`config.mk`:
```
export PLATFORM = ihp-sg13g2
export DESIGN_NAME = fifo_stream_reader
export DESIGN_NICKNAME = d
export VERILOG_FILES = /design/src/rtl/fifo_stream_reader_pkg.sv /design/src/rtl/stream_skid_buf.sv /design/src/rtl/fifo_stream_reader.sv
export SDC_FILE = /design/constraint.sdc
export NUM_CORES = 1
export LEC_CHECK = 0
export ABC_AREA = 1
export BUFFER_PORTS_ARGS = -buffer_cell sg13g2_buf_2
export CAP_MARGIN = 30
export CORE_ASPECT_RATIO = 1.4
export CORE_MARGIN = 18
export CORE_UTILIZATION = 55
export CTS_CLUSTER_DIAMETER = 120
export DETAILED_ROUTE_END_ITERATION = 16
export HOLD_SLACK_MARGIN = 0.12
export PLACE_DENSITY = 0.84
export SLEW_MARGIN = 20
export SYNTH_ARGS = -nofsm -noshare
export SYNTH_HDL_FRONTEND = slang
export SYNTH_HIERARCHICAL = 1
export SYNTH_SLANG_ARGS = --single-unit
export TNS_END_PERCENT = 50
```
`constraint.sdc`:
```
create_clock -name clk -period 1.7 [get_ports clk]
set_clock_uncertainty 0.2 [all_clocks]
set_input_delay 0.085 -clock clk [delete_from_list [all_inputs] [get_ports clk]]
set_output_delay 0.085 -clock clk [all_outputs]
set_load 0.03 [all_outputs]
```
`src/rtl/fifo_stream_reader_pkg.sv`:
```
// Shared definitions for the FIFO drain-side stream reader.
// State encoding and skid buffer sizing used by fifo_stream_reader and stream_skid_buf.
package fifo_stream_reader_pkg;

  typedef enum logic [1:0] {
    ST_IDLE  = 2'd0,
    ST_RUN   = 2'd1,
    ST_DRAIN = 2'd2,
    ST_DONE  = 2'd3
  } state_t;

  localparam int SKID_DEPTH = 2;
  localparam int OCC_W      = $clog2(SKID_DEPTH + 1);
  localparam int FLIGHT_W   = OCC_W + 1;

endpackage

```
`src/rtl/stream_skid_buf.sv`:
```
// Two-entry skid buffer with head-slot output; push and pop may coincide.
// With FIFO_STREAM_READER_LAST_EN defined, a one-bit tag travels with each entry.
module stream_skid_buf
  import fifo_stream_reader_pkg::*;
#(
  parameter int DATA_WIDTH = 64
) (
  input  logic                  clk,
  input  logic                  rst,
  input  logic                  push,
  input  logic [DATA_WIDTH-1:0] push_data,
`ifdef FIFO_STREAM_READER_LAST_EN
  input  logic                  push_tag,
  output logic                  head_tag,
`endif
  input  logic                  pop,
  output logic [OCC_W-1:0]      occupancy,
  output logic                  valid,
  output logic [DATA_WIDTH-1:0] head_data
);

  logic [DATA_WIDTH-1:0] slot0;
  logic [DATA_WIDTH-1:0] slot1;
  logic                  pop_ok;

  assign pop_ok    = pop && (occupancy != '0);
  assign valid     = (occupancy != '0);
  assign head_data = slot0;

  // slot0 is always the head; slot1 only holds data when two entries are live
  always_ff @(posedge clk) begin
    if (rst) begin
      occupancy <= '0;
      slot0     <= '0;
      slot1     <= '0;
    end else begin
      case (occupancy)
        OCC_W'(0): begin
          if (push) slot0 <= push_data;
        end
        OCC_W'(1): begin
          if (push && pop_ok) slot0 <= push_data;
          else if (push)      slot1 <= push_data;
        end
        default: begin
          if (pop_ok) begin
            slot0 <= slot1;
            if (push) slot1 <= push_data;
          end
        end
      endcase
      occupancy <= occupancy + OCC_W'(push) - OCC_W'(pop_ok);
    end
  end

`ifdef FIFO_STREAM_READER_LAST_EN
  logic tag0;
  logic tag1;

  assign head_tag = tag0;

  always_ff @(posedge clk) begin
    if (rst) begin
      tag0 <= 1'b0;
      tag1 <= 1'b0;
    end else begin
      case (occupancy)
        OCC_W'(0): begin
          if (push) tag0 <= push_tag;
        end
        OCC_W'(1): begin
          if (push && pop_ok) tag0 <= push_tag;
          else if (push)      tag1 <= push_tag;
        end
        default: begin
          if (pop_ok) begin
            tag0 <= tag1;
            if (push) tag1 <= push_tag;
          end
        end
      endcase
    end
  end
`endif

  assert property (@(posedge clk) disable iff (rst)
    occupancy <= OCC_W'(SKID_DEPTH));

  assert property (@(posedge clk) disable iff (rst)
    !(push && !pop_ok && (occupancy == OCC_W'(SKID_DEPTH))));

endmodule

```
`src/rtl/fifo_stream_reader.sv`:
```
// Drains a burst of words from a synchronous FIFO and presents them as a valid/ready stream.
// Optional m_last output is enabled by defining FIFO_STREAM_READER_LAST_EN.
module fifo_stream_reader
  import fifo_stream_reader_pkg::*;
#(
  parameter int DATA_WIDTH = 64,
  parameter int LEN_WIDTH  = 16
) (
  input  logic                  clk,
  input  logic                  rst,
  input  logic                  start,
  input  logic [LEN_WIDTH-1:0]  burst_len,
  output logic                  busy,
  output logic                  done,
  input  logic                  fifo_empty,
  output logic                  fifo_rd_cs,
  output logic                  fifo_rd_en,
  input  logic [DATA_WIDTH-1:0] fifo_data,
  output logic                  m_valid,
`ifdef FIFO_STREAM_READER_LAST_EN
  output logic                  m_last,
`endif
  input  logic                  m_ready,
  output logic [DATA_WIDTH-1:0] m_data
);

  state_t                state;
  logic [LEN_WIDTH-1:0]  remaining;
  logic                  rd_pending_p1;
  logic                  pop;
  logic [OCC_W-1:0]      occupancy;
  logic [FLIGHT_W-1:0]   in_flight;

  assign pop = m_valid && m_ready;

  // Words that will sit in the skid buffer after this edge: current entries,
  // plus the read whose data lands now, minus the word leaving downstream.
  assign in_flight = FLIGHT_W'(occupancy) + FLIGHT_W'(rd_pending_p1) - FLIGHT_W'(pop);

  assign fifo_rd_en = (state == ST_RUN) && !fifo_empty && (remaining != '0)
                      && (in_flight < FLIGHT_W'(SKID_DEPTH));
  assign fifo_rd_cs = fifo_rd_en;

  // Control FSM: busy/done are registered alongside the state
  always_ff @(posedge clk) begin
    if (rst) begin
      state     <= ST_IDLE;
      remaining <= '0;
      busy      <= 1'b0;
      done      <= 1'b0;
    end else begin
      case (state)
        ST_IDLE: begin
          done <= 1'b0;
          if (start) begin
            remaining <= burst_len;
            if (burst_len == '0) begin
              state <= ST_DONE;
              done  <= 1'b1;
            end else begin
              state <= ST_RUN;
              busy  <= 1'b1;
            end
          end
        end
        ST_RUN: begin
          if (fifo_rd_en) begin
            remaining <= remaining - LEN_WIDTH'(1);
            if (remaining == LEN_WIDTH'(1)) state <= ST_DRAIN;
          end
        end
        ST_DRAIN: begin
          if (in_flight == '0) begin
            state <= ST_DONE;
            busy  <= 1'b0;
            done  <= 1'b1;
          end
        end
        ST_DONE: begin
          state <= ST_IDLE;
          done  <= 1'b0;
        end
      endcase
    end
  end

  // Stage p1: FIFO read latency; data for a read issued last cycle is on fifo_data now
  always_ff @(posedge clk) begin
    if (rst) rd_pending_p1 <= 1'b0;
    else     rd_pending_p1 <= fifo_rd_en;
  end

`ifdef FIFO_STREAM_READER_LAST_EN
  logic last_pending_p1;
  logic head_tag;

  always_ff @(posedge clk) begin
    if (rst) last_pending_p1 <= 1'b0;
    else     last_pending_p1 <= fifo_rd_en && (remaining == LEN_WIDTH'(1));
  end

  assign m_last = m_valid && head_tag;
`endif

  // Stage p2: skid buffer absorbs reads that were in flight when ready dropped
  stream_skid_buf #(
    .DATA_WIDTH (DATA_WIDTH)
  ) u_skid (
    .clk       (clk),
    .rst       (rst),
    .push      (rd_pending_p1),
    .push_data (fifo_data),
`ifdef FIFO_STREAM_READER_LAST_EN
    .push_tag  (last_pending_p1),
    .head_tag  (head_tag),
`endif
    .pop       (pop),
    .occupancy (occupancy),
    .valid     (m_valid),
    .head_data (m_data)
  );

endmodule

```
# ---- Word-level counts from Yosys, hierarchy flattened
# Index checks and enable logic that the tools add are counted.
dict set report classes {
  n_mux 25
  add_sub_neg 5
  bitwise_logic 1
  n_eq_ne 13
  order_cmp 1
  reduce_logical 24
}
# operator count
set op_table {}
lappend op_table {{64-bit two-way mux} 6}
lappend op_table {{64-bit one-hot mux with 2 select lines} 2}
lappend op_table {{16-bit two-way mux} 2}
lappend op_table {{16-bit one-hot mux with 2 select lines} 1}
lappend op_table {{16-bit by 1-bit equality test with 1-bit output, second input constant} 1}
lappend op_table {{16-bit zero test} 1}
lappend op_table {{16-bit nonzero test} 1}
lappend op_table {{16-bit by 1-bit subtractor with 16-bit output, second input constant} 1}
lappend op_table {{2-bit inequality test, second input constant} 6}
lappend op_table {{2-bit two-way mux} 5}
lappend op_table {{3-bit AND reduction} 3}
lappend op_table {{2-bit one-hot mux with 4 select lines} 1}
lappend op_table {{4-bit AND reduction} 2}
lappend op_table {{2-bit nonzero test} 4}
lappend op_table {{1-bit logical AND} 6}
lappend op_table {{1-bit two-way mux} 6}
lappend op_table {{3-bit nonzero test} 2}
lappend op_table {{2-bit by 1-bit equality test with 1-bit output, second input constant} 2}
lappend op_table {{2-bit equality test, second input constant} 2}
lappend op_table {{2-bit zero test} 2}
lappend op_table {{2-bit by 1-bit inequality test with 1-bit output, second input constant} 2}
lappend op_table {{2-bit by 1-bit adder with 3-bit output} 1}
lappend op_table {{3-bit zero test} 1}
lappend op_table {{3-bit by 2-bit less-than comparator with 1-bit output, second input constant} 1}
lappend op_table {{8 further kinds} 8}
dict set report totals {
  word_cells 77
  reg_bits 151
  output_inout_bits 69
  inputBits 85
}

# ---- Depth between registers and ports, before layout
# Gate-level depths: netlist of the first run.
dict set report depth {
  ltp_word 7
  ltp_mapped 15
}

# ---- Modules after synthesis
# Netlist of the first run, hierarchy kept.
# module n_inst cells_each area_each_um2
set by_module_without_submodules {}
lappend by_module_without_submodules {stream_skid_buf 1 664 11702.8}
lappend by_module_without_submodules {fifo_stream_reader 1 234 2824.9}

# ---- Least setup slack after synthesis of the first run
# Ideal clock, no wire load.
dict set report synth_timing {
  path_type {flip-flop to flip-flop}
  startpoint {register u_skid.occupancy[1]}
  endpoint {register remaining[1]}
  setup_ns 0.130
  synth_period_minus_slack_ns 1.595
  n_path_buf 2
  path_stages_with_launch 15
  slack_ns 0.105
  arrival_time_ns 1.266
  cell_sequence {dfrbpq_1 buf_8 nor2_2 inv_2 nand2_1 nor2b_1 inv_1 nand2_1 nand2_1 nor3_2 nand2_2 nand2_2 buf_4 nor2_1 nor3_1}
}
dict set report synth_via {
  elab_chain_cells 7
  elab_cells_between_ends 8
  cone_classes {add/sub (2); order compare (1); eq/ne (1); reduce/logical (4)}
}
# element line_no
set synth_rtl {}
lappend synth_rtl {{from (decl)} stream_skid_buf.sv:17} ;# output logic [OCC_W-1:0] occupancy,
lappend synth_rtl {{from (signal assigned)} stream_skid_buf.sv:52} ;# occupancy <= occupancy + OCC_W'(push) - OCC_W'(pop_ok);
lappend synth_rtl {{2-bit nonzero test} stream_skid_buf.sv:27} ;# assign valid = (occupancy != '0);
lappend synth_rtl {{net m_valid} fifo_stream_reader.sv:19} ;# output logic m_valid,
lappend synth_rtl {{1-bit logical AND} fifo_stream_reader.sv:34} ;# assign pop = m_valid && m_ready;
lappend synth_rtl {{3-bit by 1-bit subtractor with 3-bit output} fifo_stream_reader.sv:38} ;# assign in_flight = FLIGHT_W'(occupancy) + FLIGHT_W'(rd_pending_p1) - FLIGHT_W'(pop);
lappend synth_rtl {{3-bit by 2-bit less-than comparator with 1-bit output} fifo_stream_reader.sv:41} ;# && (in_flight < FLIGHT_W'(SKID_DEPTH));
lappend synth_rtl {{1-bit logical AND} fifo_stream_reader.sv:41}
lappend synth_rtl {{2-bit inequality test (no line)} --}
lappend synth_rtl {{3-bit AND reduction (no line)} --}
lappend synth_rtl {{to (signal assigned)} fifo_stream_reader.sv:56} ;# remaining <= burst_len;
lappend synth_rtl {{to (signal assigned)} fifo_stream_reader.sv:68} ;# remaining <= remaining - LEN_WIDTH'(1);
lappend synth_rtl {{to (decl)} fifo_stream_reader.sv:28} ;# logic [LEN_WIDTH-1:0] remaining;
# The timed path passes the listed nets, and every way through them passes these cells.
# A chain may end at the register's enable or synchronous reset.

# ---- Final worst setup path of the first run
dict set report layout_timing {
  startpoint {register u_skid.occupancy[0]}
  endpoint {register remaining[6]}
}
dict set report layout_via {
  elab_chain_cells 7
  elab_cells_between_ends 8
  cone_classes {add/sub (2); order compare (1); eq/ne (1); reduce/logical (4)}
}
# element line_no
set layout_rtl {}
lappend layout_rtl {{parallel branches: the longest is 2 deep, another holds 2-bit by 1-bit adder with 3-bit output} --}
lappend layout_rtl {{3-bit by 1-bit subtractor with 3-bit output *} fifo_stream_reader.sv:38}
lappend layout_rtl {{3-bit by 2-bit less-than comparator with 1-bit output *} fifo_stream_reader.sv:41}
lappend layout_rtl {{1-bit logical AND *} fifo_stream_reader.sv:41}
lappend layout_rtl {{2-bit inequality test (no line) *} --}
lappend layout_rtl {{3-bit AND reduction (no line) *} --}
# Every way passes the cells marked *.

==> results.ini, run 1 <==
[power]
ir_drop_mv = 8.35
leakage_uw = 0.486
power_density_nw_per_um2 = 523

[sta]
rsz0062_at_grt = true
slew_viol_final = 0
fmax_mhz = 598
relSlewSlack_pct = 91.2
hold_violations = 0
holdWs_ps = 108
period_minus_slack_ps = 1670
fanout_violations = 1
setup_viol = 0
fin_crit_sh_pct = 98.4
worstMarginPinSlew_ps = 221

[synth]
avgSynthCellArea_sq_um = 16.2
muxShareOfSynthArea_pct = 0
synthCells = 898
ys_ff_latch = 151
ys_seq_area_share_pct = 50.9
ys_warn_count = 4
synth_xor_area_share_pct = 0.599
yosys.area_share.simple_pct = 13.0
synth.distinct_cells = 31
synth_comb_area_leader = compound AO/OA/AOI/OAI gates
synth_compound_area_share_pct = 24.5
synth_area_sq_um = 14500
ys.flop_type = dfrbpq_1

[floorplanning]
die_x_um = 173
core_area_sq_um = 25900
core.rowCount = 50
initial_core_util_pct = 56.2
dieArea_sq_um = 39600
die_h_um = 228
well_tap_count = 0
ios = 154

[grt]
grt_use_total_pct = 13.8
antenna_found_initial = 0
grt_use_metal4_pct = 2.91
grt_pass1_wl_um = 62600
gr-total-overflow = 0
grt_pass1_vias = 8702
grt_max_degree = 17
grt_use_metal3_pct = 15.5
top_usage_layer = Metal2
grt_util_metal2_pct = 40.5

[cells_and_area]
fin_util_pct = 85.1
nNetsFinal = 1606
num-fill-cells = 758
area_growth_pct = 51.5
multi_input_area_sq_um = 5580
stdcell_count = 1528
diodes = 0
layout-drive-gt1-share_pct = 21.4
seqCellArea_sq_um = 7400

[route]
wl_per_cell_um = 27.3
drt_iter0_markers = 840
viasPerCell = 6.04
wirelength_um = 41700
dr.pass1.iters = 5
vias = 9228
antenna_left = 0
drc_errors = 0

[cts]
clkSlewWorstSetupHoldPaths_ps = 30
cts_made_buffers = 49
cts_tree = done
htree_levels = 5
cts_buffer_depth = 3
clk_latency_ps = 370
cts_root_buffer = buf_8
cts.sinks = 151

[worst_setup_path]
cp_cell_sequence = nor2_2 -> inv_4 -> nand2_2 -> nor2b_2 -> buf_1 -> nand3_1 -> nand2_2 -> nor3_2 -> nand2_2 -> nand2_2 -> buf_8 -> buf_1 -> nor2_1 -> nor3_1
crit_type = reg -> reg
cp-start-kind = flop
critPathMaxStageDelay_ps = 190
worst_ep_arrival_time_ps = 1700
cp_common_cell = nand2_2
cp_max_fo = 7
cp-end-kind = flop
path_buf_inv = 4
crit_family = simple AND/OR/NAND/NOR gates
critPathSlowestCell = dfrbpq_2
required_ps = 1720

[placed_design]
dp_hpwl_um = 22400
numPortBuffers = 153
placed_cells = 1252
place_congestion = 0.527

[min_path]
hp-class = reg -> reg

[run_status]
failed_checks = fanout limit
outcome = complete, but fails checks

[job]
max_cap_viol_count = 0

## cells by family after synthesis
| kind of cell | Yosys count |
|---|---|
| other cells | 2 |
| compound gates | 357 |
| xor+xnor | 6 |
| flops | 151 |
| buf+inv | 164 |
| simple gates | 218 |
## final timing paths
check / start / cells past startpoint / slack, ps / endpoint
worst max register to register: u_skid/occupancy[0] / 14 / 30 / remaining[6]
worst max-delay path: u_skid/occupancy[0] / 14 / 30 / remaining[6]
worst min-delay path: u_skid/slot1[0] / 2 / 110 / u_skid/slot1[0]
worst min register to register: u_skid/slot1[0] / 2 / 110 / u_skid/slot1[0]
## layer usage
metal	vias up	wire length [um]
Metal1	4228	-
Metal3	702	13700
Metal4	8	5180
Metal2	4290	22800
Metal5	-	24
## cell type report
type / instances / share of cell area [%]
Timing Repair Buffer: 487 / 26.4
Tie cell: 151 / 4.98
Clock buffer: 49 / 6.84
Clock inverter: 9 / 0.223
Inverter: 100 / 2.56
Sequential cell: 151 / 33.6
Multi-Input combinational cell: 581 / 25.3
## power breakdown
| part | internal (uW) | switching, uW | total (uW) |
|---|---|---|---|
| Clock | 2800 | 1310 | 4120 |
| Sequential | 5280 | 156 | 5430 |
| Combinational | 827 | 1130 | 1960 |
## cell usage after synthesis, types with 9 or more instances
cell type / instances / share of area, %
buf_8: 10 / 1.6
nand2_2: 10 / 0.75
a21oi_1: 155 / 9.7
nand2_1: 39 / 1.9
nor3_1: 9 / 0.56
buf_1: 22 / 1.1
nand3_1: 19 / 1.2
o21ai_1: 141 / 8.8
nor2b_1: 81 / 5.1
a21oi_2: 56 / 5.6
buf_4: 17 / 1.7
inv_1: 97 / 3.6
nor2_1: 40 / 2.0
dfrbpq_1: 151 / 51
## state kept, by name, indices dropped and copies added (netlist names)
| signal | flops |
|---|---|
| u_skid/occupancy | 2 |
| u_skid/slot1 | 64 |
| rd_pending_p1 | 1 |
| state | 2 |
| busy | 1 |
| done | 1 |
| u_skid/head_data | 64 |
| remaining | 16 |
## what timing repair did
action,CTS,global route
pin swaps,2,7
endpoints found under the setup margin,2,83
setup buffers,7,13
gates cloned,0,0
hold buffers,203,0
gates resized for setup,4,30
endpoints found under the hold margin,151,0
## cell usage in the layout (no fill, tap or decap), drive strengths merged
master         n
and2           1
nand2         49
nor4           3
xor2           1
a22oi          4
a21o           1
nand4          4
nor3          10
o21ai        141
nor2          45
and3           1
a21oi        211
inv          109
buf          335
nand2b         4
tiehi        151
nand3         19
nor2b         81
dlygate4sd3  201
xnor2          5
dfrbpq       151
nand3b         1
## through the flow
step / total power, uW / instance area (sq um) / TNS (ps) / worst slack, ps
final: 11500 / 22000 / 0 / 26.7
after global routing: 11800 / 22000 / -245 / -56.2
after CTS: 11300 / 21900 / 0 / 0.712
after detailed placement: 6990 / 16900 / 0 / 27.4
after global placement: 6950 / 16900 / 0 / 124
after floorplan: 6600 / 15600 / 0 / 105
## worst min-delay path, stage by stage, from the launching register on
cell and delay, ps:
dfrbpq_1 180, inv_1 40, a21oi_1 60
(Power assumes the default switching activity.)
==> run 2: changes to the inputs <==
--- a/config.mk
+++ b/config.mk
@@ -6,15 +6,15 @@
 export NUM_CORES = 1
 export LEC_CHECK = 0
 export ABC_AREA = 1
-export BUFFER_PORTS_ARGS = -buffer_cell sg13g2_buf_2
 export CAP_MARGIN = 30
 export CORE_ASPECT_RATIO = 1.4
 export CORE_MARGIN = 18
 export CORE_UTILIZATION = 55
 export CTS_CLUSTER_DIAMETER = 120
 export DETAILED_ROUTE_END_ITERATION = 16
+export DONT_BUFFER_PORTS = 1
 export HOLD_SLACK_MARGIN = 0.12
-export PLACE_DENSITY = 0.84
+export PLACE_DENSITY = 0.8
 export SLEW_MARGIN = 20
 export SYNTH_ARGS = -nofsm -noshare
 export SYNTH_HDL_FRONTEND = slang
==> run 2 against run 1 <==
  * The flow still finishes with violations (fanout limit)
  * Sequential power increased by 4.2%
  * Power decreased by 1.8%
  * Die area unchanged
  * First-iteration DRC count decreased by 31%
  * Routed wire length decreased by 10%
  * Sequential share of layout area increased by 1.7 points
  * Largest power group unchanged
  * Highest routed layer unchanged
==> results.ini, run 2 (synthesis gave the netlist of run 1 again) <==
[worst_setup_path]
required_ps = 1730  ; about the same
cp_common_cell = dlygate4sd3_1
cp_max_fo = 2  ; -5
cp-start-kind = input port
cp_cell_sequence = dlygate4sd3_1 -> nor2_1 -> nand2_1 -> nor4_2 -> nand4_1 -> dlygate4sd3_1 -> a21oi_1 -> nor2b_1
critPathSlowestCell = dlygate4sd3_1
cp-end-kind = flop
critPathMaxStageDelay_ps = 440  ; +250 ps
crit_type = in -> reg
worst_ep_arrival_time_ps = 1720  ; +20 ps

[sta]
rsz0062_at_grt = true
relSlewSlack_pct = 90.6  ; -0.54 points
fanout_violations = 1  ; unchanged
setup_viol = 0  ; unchanged
hold_violations = 0  ; unchanged
period_minus_slack_ps = 1690  ; +16.5 ps
holdWs_ps = 125  ; +17.0 ps
slew_viol_final = 0  ; unchanged
fmax_mhz = 592  ; -0.97%
fin_crit_sh_pct = 99.4  ; +0.97 points
worstMarginPinSlew_ps = 235  ; +13.6 ps
setup_slack_ps = 10.2  ; -16.5 ps

[placed_design]
dp_hpwl_um = 20600  ; -7.9%
dp_worst_setup_slack_ps = -6.82  ; -34.2 ps
numPortBuffers = 0  ; -100%
placed_cells = 1093  ; -13%
place_congestion = 0.503  ; -4.5%

[route]
drt_iter0_markers = 582  ; -31%
drc_errors = 0  ; unchanged
wirelength_um = 37400  ; -10%
wl_metal3_um = 12900  ; -5.6%
antenna_left = 0  ; unchanged
routedLengthmetal2_um = 21200  ; -6.8%
dr_wl_metal4_um = 3180  ; -39%
dr.pass1.iters = 5  ; unchanged
vias = 8402  ; -9.0%
viasPerCell = 6.08  ; +0.59%
wl_per_cell_um = 27.0  ; -0.95%

[power]
leakage_uw = 0.538  ; +11%
power_density_nw_per_um2 = 540  ; +3.3%
ir_drop_mv = 28.6  ; +240%

[floorplanning]
core.rowCount = 50  ; unchanged
die_x_um = 173  ; unchanged
ios = 154  ; unchanged
well_tap_count = 0  ; unchanged
die_h_um = 228  ; unchanged
dieArea_sq_um = 39600  ; unchanged
initial_core_util_pct = 56.2  ; unchanged
core_area_sq_um = 25900  ; unchanged

[cells_and_area]
layout_commonest_cell = dlygate4sd3_1
area_growth_pct = 44.0
fin_util_pct = 80.9  ; -4.2 points
stdcell_count = 1383  ; -9.5%
nNetsFinal = 1461  ; -9.0%
layout_common_cells = 219 x dlygate4sd3_1, 155 x a21oi_1, 151 x tiehi
layout-drive-gt1-share_pct = 13.4  ; -8.0 points
diodes = 0  ; unchanged

[cts]
cts_root_buffer = buf_8
cts.sinks = 151  ; unchanged
cts_buffer_depth = 3  ; unchanged
cts_tree = done
cts_made_buffers = 49  ; unchanged
htree_levels = 5  ; unchanged
clk_latency_ps = 360  ; about the same
clkSlewWorstSetupHoldPaths_ps = 30  ; about the same

[grt]
grt_use_total_pct = 12.4  ; -1.4 points
antenna_found_initial = 0  ; unchanged
grt_pass1_vias = 7998  ; -8.1%
gr-total-overflow = 0  ; unchanged
grt_max_degree = 17  ; unchanged
grt_pass1_wl_um = 56400  ; -9.9%

[min_path]
hp-class = reg -> reg

[run_status]
outcome = complete, but fails checks
failed_checks = fanout limit

[job]
max_cap_viol_count = 0  ; unchanged

## run 2: worst paths after layout
| check | start | endpoint | slack (ps) | cells after the start |
|---|---|---|---|---|
| min | remaining[5] | remaining[5] | 130 | 2 |
| max reg2reg | u_skid/occupancy[0] | remaining[8] | 80 | 14 |
| max | burst_len[11] | done | 10 | 8 |
| min reg2reg | remaining[5] | remaining[5] | 130 | 2 |
## run 2: power breakdown
group	internal (uW)	switching [uW]
Clock	2800	1300
Sequential	5280	378
Combinational	704	839
## run 2: repair_timing
action	in CTS	in global routing
endpoints found under the hold margin	151	0
setup endpoints to repair	4	97
gates resized for setup	9	35
setup buffers	7	4
pin swaps	3	7
hold buffers	220	0
## run 2: layer usage
| layer | share of wire [%] | track usage, % | vias up |
|---|---|---|---|
| Metal1 | - | - | 3947 |
| Metal2 | 57 | 37.1 | 3960 |
| Metal3 | 35 | 14.6 | 491 |
| Metal4 | 8.5 | 1.05 | 4 |
| Metal5 | 0.053 | 0 | - |
## run 2: layout make-up
type | instances | area [sq um]
fillers | 823 | 4930
clock inverters | 9 | 49.0
flip-flops and latches | 151 | 7400
clock buffers | 49 | 1500
multi-input cells | 581 | 5590
repair buffers | 342 | 4710
tie cells | 151 | 1100
inverters | 100 | 572
## run 2: per-stage QoR
stage | total power, uW | setup TNS [ps] | area (sq um)
2_1_floorplan | 6600 | 0 | 15600
3_3_place_gp | 6740 | 0 | 15500
3_5_place_dp | 6780 | -7.73 | 15500
4_1_cts | 11100 | 0 | 20800
5_1_grt | 11600 | -251 | 20900
6_report | 11300 | 0 | 20900
## run 2: critical path, delay by kind of cell
family | cells | cell delay (ps)
AOI/OAI and AO/OA | 1 | 80
buffers and inverters | 2 | 830
and+or+nand+nor | 5 | 720
